===== config.mk =====
export PLATFORM = asap7
export DESIGN_NAME = delay_pipe
export DESIGN_NICKNAME = d
export VERILOG_FILES = /design/src/rtl/delay_pipe_pkg.sv /design/src/rtl/delay_stage.sv /design/src/rtl/delay_pipe.sv
export SDC_FILE = /design/constraint.sdc
export NUM_CORES = 1
export LEC_CHECK = 0
export BUFFER_PORTS_ARGS = -buffer_cell BUFx2_ASAP7_75t_R
export CAP_MARGIN = 40
export CORE_ASPECT_RATIO = 0.6
export CORE_MARGIN = 0.5
export CORE_UTILIZATION = 45
export CORNER = BC
export CTS_CLUSTER_DIAMETER = 15
export DETAILED_ROUTE_END_ITERATION = 16
export PLACE_DENSITY_LB_ADDON = 0.12
export SLEW_MARGIN = 20
export SYNTH_ARGS = -nofsm -noshare
export SYNTH_HDL_FRONTEND = slang
export SYNTH_SLANG_ARGS = --single-unit

===== constraint.sdc =====
# times in ps, capacitances in fF
create_clock -name clk -period 240 [get_ports clk]
set_clock_uncertainty 15 [all_clocks]
set_input_delay 72 -clock clk [delete_from_list [all_inputs] [get_ports clk]]
set_output_delay 72 -clock clk [all_outputs]
set_load 5 [all_outputs]

===== src/rtl/delay_pipe_pkg.sv =====
// Shared constants, the stage record layout and the constant-width helper
// used to size the delay_pipe select and counter ports.
package delay_pipe_pkg;

    localparam int MAX_WIDTH = 32;
    localparam int MAX_DEPTH = 16;

    typedef struct packed {
        logic                 valid;
        logic [MAX_WIDTH-1:0] data;
    } stage_rec_t;

    // Ceiling log2. An argument of 0 or 1 returns 0.
    function automatic int clog2(input int n);
        int r;
        r = 0;
        for (int v = n - 1; v > 0; v = v >> 1) begin
            r = r + 1;
        end
        return r;
    endfunction

endpackage


===== src/rtl/delay_stage.sv =====
// One pipe stage: a {valid, data} register that can hold, advance or clear.
module delay_stage #(
    parameter int WIDTH = 8
) (
    input  logic           clk,
    input  logic           rst_n,
    input  logic           en,
    input  logic           flush,
    input  logic [WIDTH:0] d,
    output logic [WIDTH:0] q
);

    logic [WIDTH:0] q_reg;

    // flush wins over en so that a flushed cycle never captures its input
    always_ff @(posedge clk or negedge rst_n) begin
        if (!rst_n) begin
            q_reg <= '0;
        end else if (flush) begin
            q_reg <= '0;
        end else if (en) begin
            q_reg <= d;
        end
    end

    assign q = q_reg;

endmodule


===== src/rtl/delay_pipe.sv =====
// Enable-gated delay line with valid qualifiers, a selectable tap, per-bit
// edge detection on the output word and a registered count of live stages.
module delay_pipe
    import delay_pipe_pkg::*;
#(
    parameter int WIDTH = 8,
    parameter int DEPTH = 2,
    localparam int SW = (clog2(DEPTH) < 1) ? 1 : clog2(DEPTH),
    localparam int CW = clog2(DEPTH + 1)
) (
    input  logic             clk,
    input  logic             rst_n,
    input  logic             en,
    input  logic             flush,
    input  logic [WIDTH-1:0] in_data,
    input  logic             in_valid,
    input  logic [SW-1:0]    tap_sel,
    output logic [WIDTH-1:0] out_data,
    output logic             out_valid,
    output logic [WIDTH-1:0] tap_data,
    output logic             tap_valid,
    output logic [WIDTH-1:0] rise,
    output logic [WIDTH-1:0] fall,
    output logic [CW-1:0]    count
);

    logic [WIDTH:0]   stage_d [DEPTH];
    logic [WIDTH:0]   stage_q [DEPTH];
    logic [DEPTH-1:0] valid_next;
    logic [WIDTH-1:0] hist_reg;
    logic [CW-1:0]    count_reg;
    logic [CW-1:0]    count_next;

    generate
        for (genvar gi = 0; gi < DEPTH; gi++) begin : g_stage
            if (gi == 0) begin : g_head
                assign stage_d[gi] = {in_valid, in_data};
            end else begin : g_body
                assign stage_d[gi] = stage_q[gi-1];
            end

            delay_stage #(
                .WIDTH(WIDTH)
            ) u_stage (
                .clk   (clk),
                .rst_n (rst_n),
                .en    (en),
                .flush (flush),
                .d     (stage_d[gi]),
                .q     (stage_q[gi])
            );

            // Valid bit each stage will hold after this edge
            assign valid_next[gi] = flush ? 1'b0
                                  : (en ? stage_d[gi][WIDTH] : stage_q[gi][WIDTH]);
        end
    endgenerate

    // Counting the post-edge valid bits keeps count in step with the stages
    always_comb begin
        count_next = '0;
        for (int i = 0; i < DEPTH; i++) begin
            count_next = count_next + CW'(valid_next[i]);
        end
    end

    always_ff @(posedge clk or negedge rst_n) begin
        if (!rst_n) begin
            hist_reg  <= '0;
            count_reg <= '0;
        end else begin
            count_reg <= count_next;
            if (flush) begin
                hist_reg <= '0;
            end else if (en) begin
                hist_reg <= stage_q[DEPTH-1][WIDTH-1:0];
            end
        end
    end

    // Out-of-range selects fall through to zero
    always_comb begin
        tap_data  = '0;
        tap_valid = 1'b0;
        for (int i = 0; i < DEPTH; i++) begin
            if (tap_sel == SW'(i)) begin
                tap_valid = stage_q[i][WIDTH];
                tap_data  = stage_q[i][WIDTH-1:0];
            end
        end
    end

    assign out_data  = stage_q[DEPTH-1][WIDTH-1:0];
    assign out_valid = stage_q[DEPTH-1][WIDTH];
    assign rise      = out_data & ~hist_reg;
    assign fall      = ~out_data & hist_reg;
    assign count     = count_reg;

endmodule


==> results of run 1 <==
## where the power goes
group	switching [mW]	internal (mW)	leakage, nW	total [mW]
registers	0.0113	0.130	3.01	0.141
clock network	0.0513	0.0360	0.283	0.0873
logic	0.0661	0.0499	10.8	0.116
total	0.129	0.216	14.1	0.344
## critical path, cell delays in order, from the launching register on
cell	delay (ps)
DFFASRHQNx1	59
NAND2x1	16
OA21x2	17
BUFx2	19
## per-stage QoR
stage / utilization (%) / setup WS (ps)
final: 58.0 / 5.10
after global routing: 58.0 / -0.0561
after CTS: 57.2 / 2.05
after detailed placement: 56.3 / -4.65
after global placement: 56.3 / -3.97
after floorplan: - / 9.24
## how the worst min path moves through the flow
stage / from / end / slack, ps / cells past startpoint
after floorplan: rst_n / count[0] / 40 / 0
after global placement: hist_reg[6] / hist_reg[6] / 42 / 2
after detailed placement: hist_reg[4] / hist_reg[4] / 42 / 2
after CTS: rst_n / g_stage[1].u_stage.q[2] / 27 / 1
after global routing: rst_n / hist_reg[1] / 26 / 1
final: rst_n / g_stage[1].u_stage.q[2] / 23 / 1
## logic make-up (layout without fill, tap and decap cells)
family	Yosys count	after routing	share of synthesized area [%]
other	1	28	0.195
AND/OR/NAND/NOR	54	54	21.7
flip-flops	28	28	47.4
buffers and inverters	39	90	11.9
AO/OA/AOI/OAI	38	38	18.9
## per-layer routing
metal  track usage [%]  part of all wire (%)  wire length [um]
M2                16.8                    42               155
M3                13.8                    45               166
M4                3.03                   8.7                32
M5                2.02                   3.8                14
M6                   0                     0                 0
M7                   0                     0                 0
## cell type report
class,instances,share of cell area [%]
clock buffer,4,1.39
timing repair buffer,56,15.1
tap,40,4.13
multi-input combinational,92,32.2
sequential,28,37.6
inverter,30,5.27
tie,28,4.34
## cell usage in the layout, fill, tap and decap left out, drive strengths merged
cell type	count
NAND2	33
AO21	1
AND2	18
TIEHI	28
INV	30
OA21	12
BUF	60
OA211	25
DFFASRHQN	28
NOR2	2
NOR3	1
## what timing repair did
| action | CTS | global route |
|---|---|---|
| hold buffers | 0 | 0 |
| setup endpoints to repair | 9 | 5 |
| gates resized for setup | 1 | 2 |
| pin swaps | 0 | 0 |
| setup buffers | 0 | 4 |
| gates cloned | 0 | 0 |
| endpoints found under the hold margin | 0 | 0 |
==> summary.md, run 1 <==
| Metric | Value |
|---|---|
| Seq/Total Area, Yosys | `around 47%` |
| Period utilization | `97.9%` |
| Rel. slew slack | `69.2%` |
| Max FFs per register | `18` |
| GRT Util Overall | `7.19%` |
| Antenna Nets Post-Route | `0` |
| Hold slack final | `23.0 ps` |
| WP data required | `153 ps` |
| Cell count after placement | `270` |
| Worst-margin pin slew | `98.6 ps` |
| Num CTS Buffers | `3` |
| Total wire length | `~370 um` |
| CTS HTree Levels | `1` |
| Clk buf depth | `2` |
| Arr. time, crit path | `148 ps` |
| CP Capture Type | `primary output` |
| Die span in y | `6.47 um` |
| DPL Wire Length | `273 um` |
| Largest net degree at the start of global routing | `29` |
| Post-route setup TNS | `0 ps` |
| Syn Inst Count | `160` |
| Mean routed wirelength per cell | `around 1.3 um` |
| First-pass GRT wire length | `600 um` |
| CP Max Fanout | `4` |
| Worst Hold Class | `primary input to asynchronous set/reset pin` |
| Port buffer count | `49` |
| Worst r2r path cells | `3` |
| Fraction of registers with async set/reset | `100%` |
| Largest cells by area after synthesis | `DFFASRHQNx1 (47%), OA211x2 (13%), NAND2x1 (13%)` |
| Yosys reg bits | `28` |
| Worst flop-to-flop path startpoint | `g_stage[1].u_stage.q[8]` |
| Worst Setup EP | `tap_data[1]` |
| Crit path launch | `g_stage[1].u_stage.q[1]` |
| # IOs | `50` |
| Final hold violation count | `0` |
| Row count | `20` |
| Share of cells above drive strength 1 | `49.6%` |
| 1st-iter DRT viols | `29` |
| Reg-to-reg critical path endpoint | `count[0]` |
| Synthesized area | `22.4 um^2` |
| Static leakage | `14.1 nW` |
| Pwr Density | `approximately 12000 nW/um^2` |
| Slew Limit Fails | `0` |
| Synth top cells by count | `NAND2x1 (33), INVx1 (29), DFFASRHQNx1 (28)` |
| Core footprint | `48.7 um^2` |
| Maximum VDD drop | `3.79 mV` |
| Clock-pin slew of the registers on the worst-case setup and hold paths | `33 ps` |
| Most common cell in the netlist | `NAND2x1` |
| Via Count | `1617` |
| Predominant post-synthesis flop cell | `DFFASRHQNx1` |
| Yosys top cell area share | `47.4%` |
| 1st-pass router iterations | `2` |
| Number of fillers in the final layout | `320` |
| Fin nets | `253` |
| Finished Layout Cells | `278` |
| Flop-to-flop setup slack | `105 ps` |
| Startpoint types | `flip-flop` |
| Power consumption | `0.344 mW` |
| Grt ovf | `0` |
| Final setup fails | `0` |
| Root buffer cell | `BUFx2` |
| Initial Util | `46.0%` |
| Yosys top cell by area | `DFFASRHQNx1` |
| Area of the multi-input gates | `9.08 um^2` |
| GP Congestion | `between 0.4 and 0.5` |
| Placed Area | `about 27 um^2` |
| Unique masters post-synth | `16` |
| Unrepaired setup endpoints after global routing | `yes` |
| Max Clock Freq | `4260 MHz` |
| Syn Area/Cell | `roughly 0.14 um^2` |
| DIE WIDTH | `10.1 um` |
| CTS tree | `built` |
| WS Path Type | `flip-flop to primary output` |
| Die area | `about 65 um^2` |
| Drt drc | `0` |
| Max-Cap Viols | `0` |
| Vias in the first global route | `1393` |
| Status | `finished, final reports clean` |
| Avg Vias per Cell | `5.82` |
| Ys Warns | `1` |
| Design area | `28.2 um^2` |
| Clock sink count | `28` |
| Synthesis-to-layout area growth | `26.0%` |
| FF/Latch Area | `10.6 um^2` |
| Diode count | `0` |
| Final min period | `approximately 230 ps` |
| Worst skew pair latency | `37 ps` |
No activity file was read; power rests on OpenSTA's default activity.
==> inputs of run 2 (changes only) <==
--- a/config.mk
+++ b/config.mk
@@ -5,14 +5,14 @@
 export SDC_FILE = /design/constraint.sdc
 export NUM_CORES = 1
 export LEC_CHECK = 0
-export BUFFER_PORTS_ARGS = -buffer_cell BUFx2_ASAP7_75t_R
 export CAP_MARGIN = 40
 export CORE_ASPECT_RATIO = 0.6
-export CORE_MARGIN = 0.5
+export CORE_MARGIN = 1
 export CORE_UTILIZATION = 45
 export CORNER = BC
 export CTS_CLUSTER_DIAMETER = 15
 export DETAILED_ROUTE_END_ITERATION = 16
+export DONT_BUFFER_PORTS = 1
 export PLACE_DENSITY_LB_ADDON = 0.12
 export SLEW_MARGIN = 20
 export SYNTH_ARGS = -nofsm -noshare
==> constraint.sdc (replaced) <==
# times in ps, capacitances in fF
create_clock -name clk -period 240 [get_ports clk]
set_clock_uncertainty 15 [all_clocks]
set_input_delay 36 -clock clk [delete_from_list [all_inputs] [get_ports clk]]
set_output_delay 36 -clock clk [all_outputs]
set_load 5 [all_outputs]
==> run 2 against run 1 <==
Utilization decreased by 3.4 points. Register-to-register slack worse by 5 ps. Global-route usage fell by 0.63 points. Worst setup slack improved by 28 ps. Combinational power is 16% lower. Cell area down 10%. Fmax increased by 13%. Clock power up 0.9%. Via count fell by 8.5%. Sequential power barely moved. Non-clock buffer count is 35 lower. Hold slack worse by 20 ps.
==> summary.md, run 2 (synthesized netlist as in run 1, its figures left out) <==
| Metric | Value |
|---|---|
| Status | `finished, final reports clean` |
| Drt drc | `0` |
| Row count | `19` |
| Worst-margin pin slew | `120 ps` |
| Antenna Nets Post-Route | `0` |
| Hold slack final | `between 2 and 3 ps` |
| CTS tree | `built` |
| Core footprint | `46.5 um^2` |
| Arr. time, crit path | `156 ps` |
| Max Clock Freq | `4830 MHz` |
| Via Count | `1480` |
| CP Capture Type | `primary output` |
| Die area | `82.9 um^2` |
| # IOs | `50` |
| First-pass GRT wire length | `just over 700 um` |
| Net Sw Frac | `37.9%` |
| Final min period | `207 ps` |
| Unrepaired setup endpoints after global routing | `no` |
| Share of cells above drive strength 1 | `39.9%` |
| Clock share of power | `26.9%` |
| GP Congestion | `0.493` |
| 1st-iter DRT viols | `between 50 and 60` |
| Static leakage | `11.9 nW` |
| Fin nets | `218` |
| Vias in the first global route | `1424` |
| Comb power frac | `29.9%` |
| DIE WIDTH | `11.1 um` |
| Diode count | `0` |
| Maximum VDD drop | `roughly 4.7 mV` |
| Largest net degree at the start of global routing | `35` |
| Rel. slew slack | `62.4%` |
| Clock sink count | `28` |
| Mean routed wirelength per cell | `between 1.5 and 2 um` |
| Worst Hold Class | `primary input to asynchronous set/reset pin` |
| NetSw | `approximately 0.12 mW` |
| Post-CTS sizing | `0` |
| Initial Util | `48.2%` |
| Final setup fails | `0` |
| Flop pwr share | `43.2%` |
| Grt ovf | `0` |
| Final hold violation count | `0` |
| Slew Limit Fails | `0` |
| CP Max Fanout | `4` |
| Avg Vias per Cell | `6.14` |
| Pwr Density | `12900 nW/um^2` |
| Root buffer cell | `BUFx2` |
| Internal power | `0.203 mW` |
| Most frequent cells in the layout | `NAND2x1 (33), INVx1 (29), DFFASRHQNx1 (28), TIEHIx1 (28), OA211x2 (25)` |
| Period utilization | `a little under nine tenths` |
| Area of the multi-input gates | `about 9 um^2` |
| Clock-pin slew of the registers on the worst-case setup and hold paths | `between 30 and 40 ps` |
| Max-Cap Viols | `0` |
| Synthesis-to-layout area growth | `13.4%` |
| CTS HTree Levels | `1` |
| FF/Latch Area | `10.6 um^2` |
| Max FFs per register | `18` |
| Die span in y | `7.47 um` |
| Startpoint types | `flip-flop` |
| Port buffer count | `0` |
| DPL Wire Length | `296 um` |
| Post CTS Setup Buffer Count | `0` |
| Clk buf depth | `2` |
| Worst skew pair latency | `~39 ps` |
| Post-route setup TNS | `0 ps` |
| Num CTS Buffers | `3` |
| Total wire length | `roughly 430 um` |
| Number of fillers in the final layout | `264` |
| Most common cell after layout, fill and taps aside | `NAND2x1` |
| GRT Util Overall | `under 10%` |
| 1st-pass router iterations | `3` |
| WP data required | `189 ps` |
| WS Path Type | `flip-flop to primary output` |
-- run 2: cell types whose count changed in the layout (fill, tap and decap cells not counted), sizes merged --
cell  change
BUF      -35
-- run 2: metal layers --
layer  vias up  track usage, %  routed length (um)
M1         561               -                   -
M2         787            16.7                 173
M3         103            10.8                 180
M4          29            3.45                  57
M5           0            1.68                  18
M6           0               0                   0
M7           -               0                   0
-- run 2: cell type report --
cell class / count / share of cell area (%)
flip-flops and latches: 28 / 41.8
multi-input cells: 92 / 35.7
repair buffers: 21 / 6.02
inverters: 30 / 5.74
tie cells: 28 / 4.82
well taps: 38 / 4.36
clock buffers: 4 / 1.55
-- run 2: worst max-delay path, stage by stage (launching register included) --
cell         delay, ps
DFFASRHQNx1         57
INVx1               30
AND2x2              29
-- run 2: path summary, 6_finish.rpt --
check | from | depth (start not counted) | end | slack, ps
max in group asynchronous | rst_n | 2 | hist_reg[3] | 185
worst min-delay path | rst_n | 2 | hist_reg[7] | 3
worst min register to register | hist_reg[1] | 2 | hist_reg[1] | 43
worst max-delay path | g_stage[1].u_stage.q[6] | 2 | rise[6] | 33
worst max register to register | g_stage[1].u_stage.q[4] | 2 | g_stage[1].u_stage.q[4] | 100
min in group clk | en | 3 | g_stage[0].u_stage.q[6] | 6
-- run 2: power groups by stage --
stage          Combinational [mW]  Clock [mW]  Sequential [mW]
2_1_floorplan              0.0896           0            0.144
3_3_place_gp               0.0806           0            0.145
3_5_place_dp               0.0810           0            0.145
4_1_cts                    0.0981      0.0903            0.142
5_1_grt                     0.102      0.0942            0.142
6_report                   0.0976      0.0881            0.141
-- run 2: timing repair --
| action | 4_1_cts | 5_1_grt |
|---|---|---|
| hold buffers | 21 | 0 |
| hold endpoints to repair | 55 | 0 |
| setup endpoints to repair | 0 | 0 |
-- run 2: through the flow --
| stage | cell area (um^2) | std cells | setup slack, ps | utilization [%] | total power, mW |
|---|---|---|---|---|---|
| floorplan | 23.6 | 187 | 81.2 | - | 0.233 |
| CTS | 25.4 | 241 | 33.1 | 54.6 | 0.330 |
| global placement | 23.5 | 216 | 81.1 | 50.5 | 0.225 |
| finish | 25.4 | 241 | 32.9 | 54.6 | 0.327 |
| global route | 25.4 | 241 | 27.4 | 54.6 | 0.339 |
| detailed placement | 23.5 | 216 | 80.3 | 50.5 | 0.226 |
==> inputs of run 3 (changes only) <==
--- a/config.mk
+++ b/config.mk
@@ -10,10 +10,11 @@
 export CORE_MARGIN = 1
 export CORE_UTILIZATION = 45
 export CORNER = BC
-export CTS_CLUSTER_DIAMETER = 15
+export CTS_CLUSTER_DIAMETER = 20
 export DETAILED_ROUTE_END_ITERATION = 16
 export DONT_BUFFER_PORTS = 1
 export PLACE_DENSITY_LB_ADDON = 0.12
+export REMOVE_ABC_BUFFERS = 1
 export SLEW_MARGIN = 20
 export SYNTH_ARGS = -nofsm -noshare
 export SYNTH_HDL_FRONTEND = slang
==> run 3 against run 2 <==
Critical path depth stayed put. Utilization decreased by 0.22 points. Cell count is the same. Power is 6.5% lower. Via count is 1.1% higher. Hold slack better by 2.6 ps.
==> summary.md, run 3 (synthesized netlist as in run 1, its figures left out) <==
| Metric | Value |
|---|---|
| Status | `finished, final reports clean` |
| Worst r2r path cells | `2` |
| Worst flop-to-flop path startpoint | `g_stage[1].u_stage.q[4]` |
| M4 Usage GRT | `between 3 and 4%` |
| Worst-margin pin slew | `117 ps` |
| Pwr Density | `12100 nW/um^2` |
| Setup WS pre-CTS | `a little over 80 ps` |
| Core footprint | `approximately 47 um^2` |
| Die span in y | `~7.5 um` |
| Row count | `19` |
| Hold slack final | `around 5.6 ps` |
| 1st-iter DRT viols | `32` |
| Final setup margin | `approximately 36 ps` |
| Design area | `25.3 um^2` |
| Final hold violation count | `0` |
| Slew Limit Fails | `0` |
| Number of fillers in the final layout | `271` |
| Period utilization | `85.2%` |
| Rel. slew slack | `~63%` |
| Share of cells above drive strength 1 | `39.9%` |
| Worst Hold Class | `primary input to asynchronous set/reset pin` |
| Maximum VDD drop | `about 3.2 mV` |
| Root buffer cell | `BUFx2` |
| CP bufs+invs | `1` |
| Grt ovf | `0` |
| Most frequent cells in the layout | `NAND2x1 (33), INVx1 (29), DFFASRHQNx1 (28), TIEHIx1 (28)` |
| Reg-to-reg critical path endpoint | `g_stage[1].u_stage.q[4]` |
| WS Path Type | `flip-flop to primary output` |
| Via Count | `1497` |
| Die area | `around 83 um^2` |
| Max FFs per register | `18` |
| DIE WIDTH | `11.1 um` |
| Clock-pin slew of the registers on the worst-case setup and hold paths | `between 30 and 40 ps` |
| Slowest-stage cell, CP | `DFFASRHQNx1` |
| DPL Wire Length | `288 um` |
| Max-Cap Viols | `0` |
| Max Clock Freq | `4890 MHz` |
| M3 GRT Util | `12.7%` |
| Crit path cell chain | `INVx1 > AND2x2` |
| Slowest stage delay, CP | `56 ps` |
| GP Congestion | `a little over 0.5` |
| CTS tree | `built` |
| WP data required | `189 ps` |
| Final min period | `204 ps` |
| Clock sink count | `28` |
| Post-route setup TNS | `0 ps` |
| # IOs | `50` |
| Num CTS Buffers | `3` |
| Top Family by Delay on Critical Path | `flip-flops` |
| Placed Area | `23.5 um^2` |
| M2 Resource Use GR | `13.7%` |
| Synthesis-to-layout area growth | `12.9%` |
| Fin nets | `219` |
| Antenna Nets Post-Route | `0` |
| Busiest grt layer | `M2` |
| Arr. time, crit path | `153 ps` |
| GRT Util Overall | `6.55%` |
| Largest net degree at the start of global routing | `35` |
| Clk buf depth | `2` |
| Avg Vias per Cell | `slightly above 6` |
| Port buffer count | `0` |
| Static leakage | `roughly 12 nW` |
| Diode count | `0` |
| Flop-to-flop setup slack | `approximately 100 ps` |
| Final setup fails | `0` |
| Crit path launch | `g_stage[1].u_stage.q[3]` |
| 1st-pass router iterations | `3` |
| CP Depth | `2` |
| Layout Utilization | `a little over half` |
| CP Capture Type | `primary output` |
| Worst Setup EP | `rise[3]` |
| First-pass GRT wire length | `between 700 and 800 um` |
| Cell count after placement | `216` |
| CTS HTree Levels | `1` |
| Total wire length | `438 um` |
| Startpoint types | `flip-flop` |
| Worst skew pair latency | `36 ps` |
| Mean routed wirelength per cell | `around 1.8 um` |
| Initial Util | `about half` |
| CP Max Fanout | `4` |
| Most common cell after layout, fill and taps aside | `NAND2x1` |
| Finished Layout Cells | `241` |
| Power consumption | `0.306 mW` |
| Post CTS Setup Buffer Count | `0` |
| Unrepaired setup endpoints after global routing | `no` |
| Vias in the first global route | `1431` |
| Drt drc | `0` |
run 3: worst min path at each step:
stage	start	endpoint	slack, ps	cells past startpoint
after global routing	rst_n	g_stage[0].u_stage.q[6]	6	2
after CTS	in_data[5]	g_stage[0].u_stage.q[5]	0.3	2
after floorplan	rst_n	count[0]	4	0
final	rst_n	hist_reg[1]	6	2
after detailed placement	rst_n	g_stage[0].u_stage.q[1]	5	0
after global placement	rst_n	g_stage[1].u_stage.q[1]	5	0
run 3: layer usage:
metal | vias to the layer above | wire, um
M5 | 0 | 26
M3 | 109 | 206
M6 | 0 | 0
M4 | 31 | 51
M2 | 795 | 153
M1 | 562 | -
M7 | - | 0
run 3: worst register-to-register path, delay by kind of cell, from the launching register on:
family          cells  stage delay, ps
compound gates      1              28
flops               1              56
buf+inv             1              30
run 3: where the power goes:
group | internal, mW | switching [mW]
logic | 0.0376 | 0.0613
registers | 0.130 | 0.0114
clock network | 0.0173 | 0.0484
total | 0.185 | 0.121
run 3: final cells by class:
type	count	area (um^2)	share of cell area, %
clock buffers	3	0.219	0.864
inverters	30	1.46	5.76
multi-input cells	92	9.08	35.9
flip-flops and latches	28	10.6	41.9
well taps	38	1.11	4.38
tie cells	28	1.22	4.84
repair buffers	22	1.60	6.34
run 3: repair_timing:
item                                    4_1_cts  5_1_grt
endpoints found under the setup margin        0        0
hold endpoints to repair                     54        2
hold buffers                                 20        2
resized for setup                             0        0
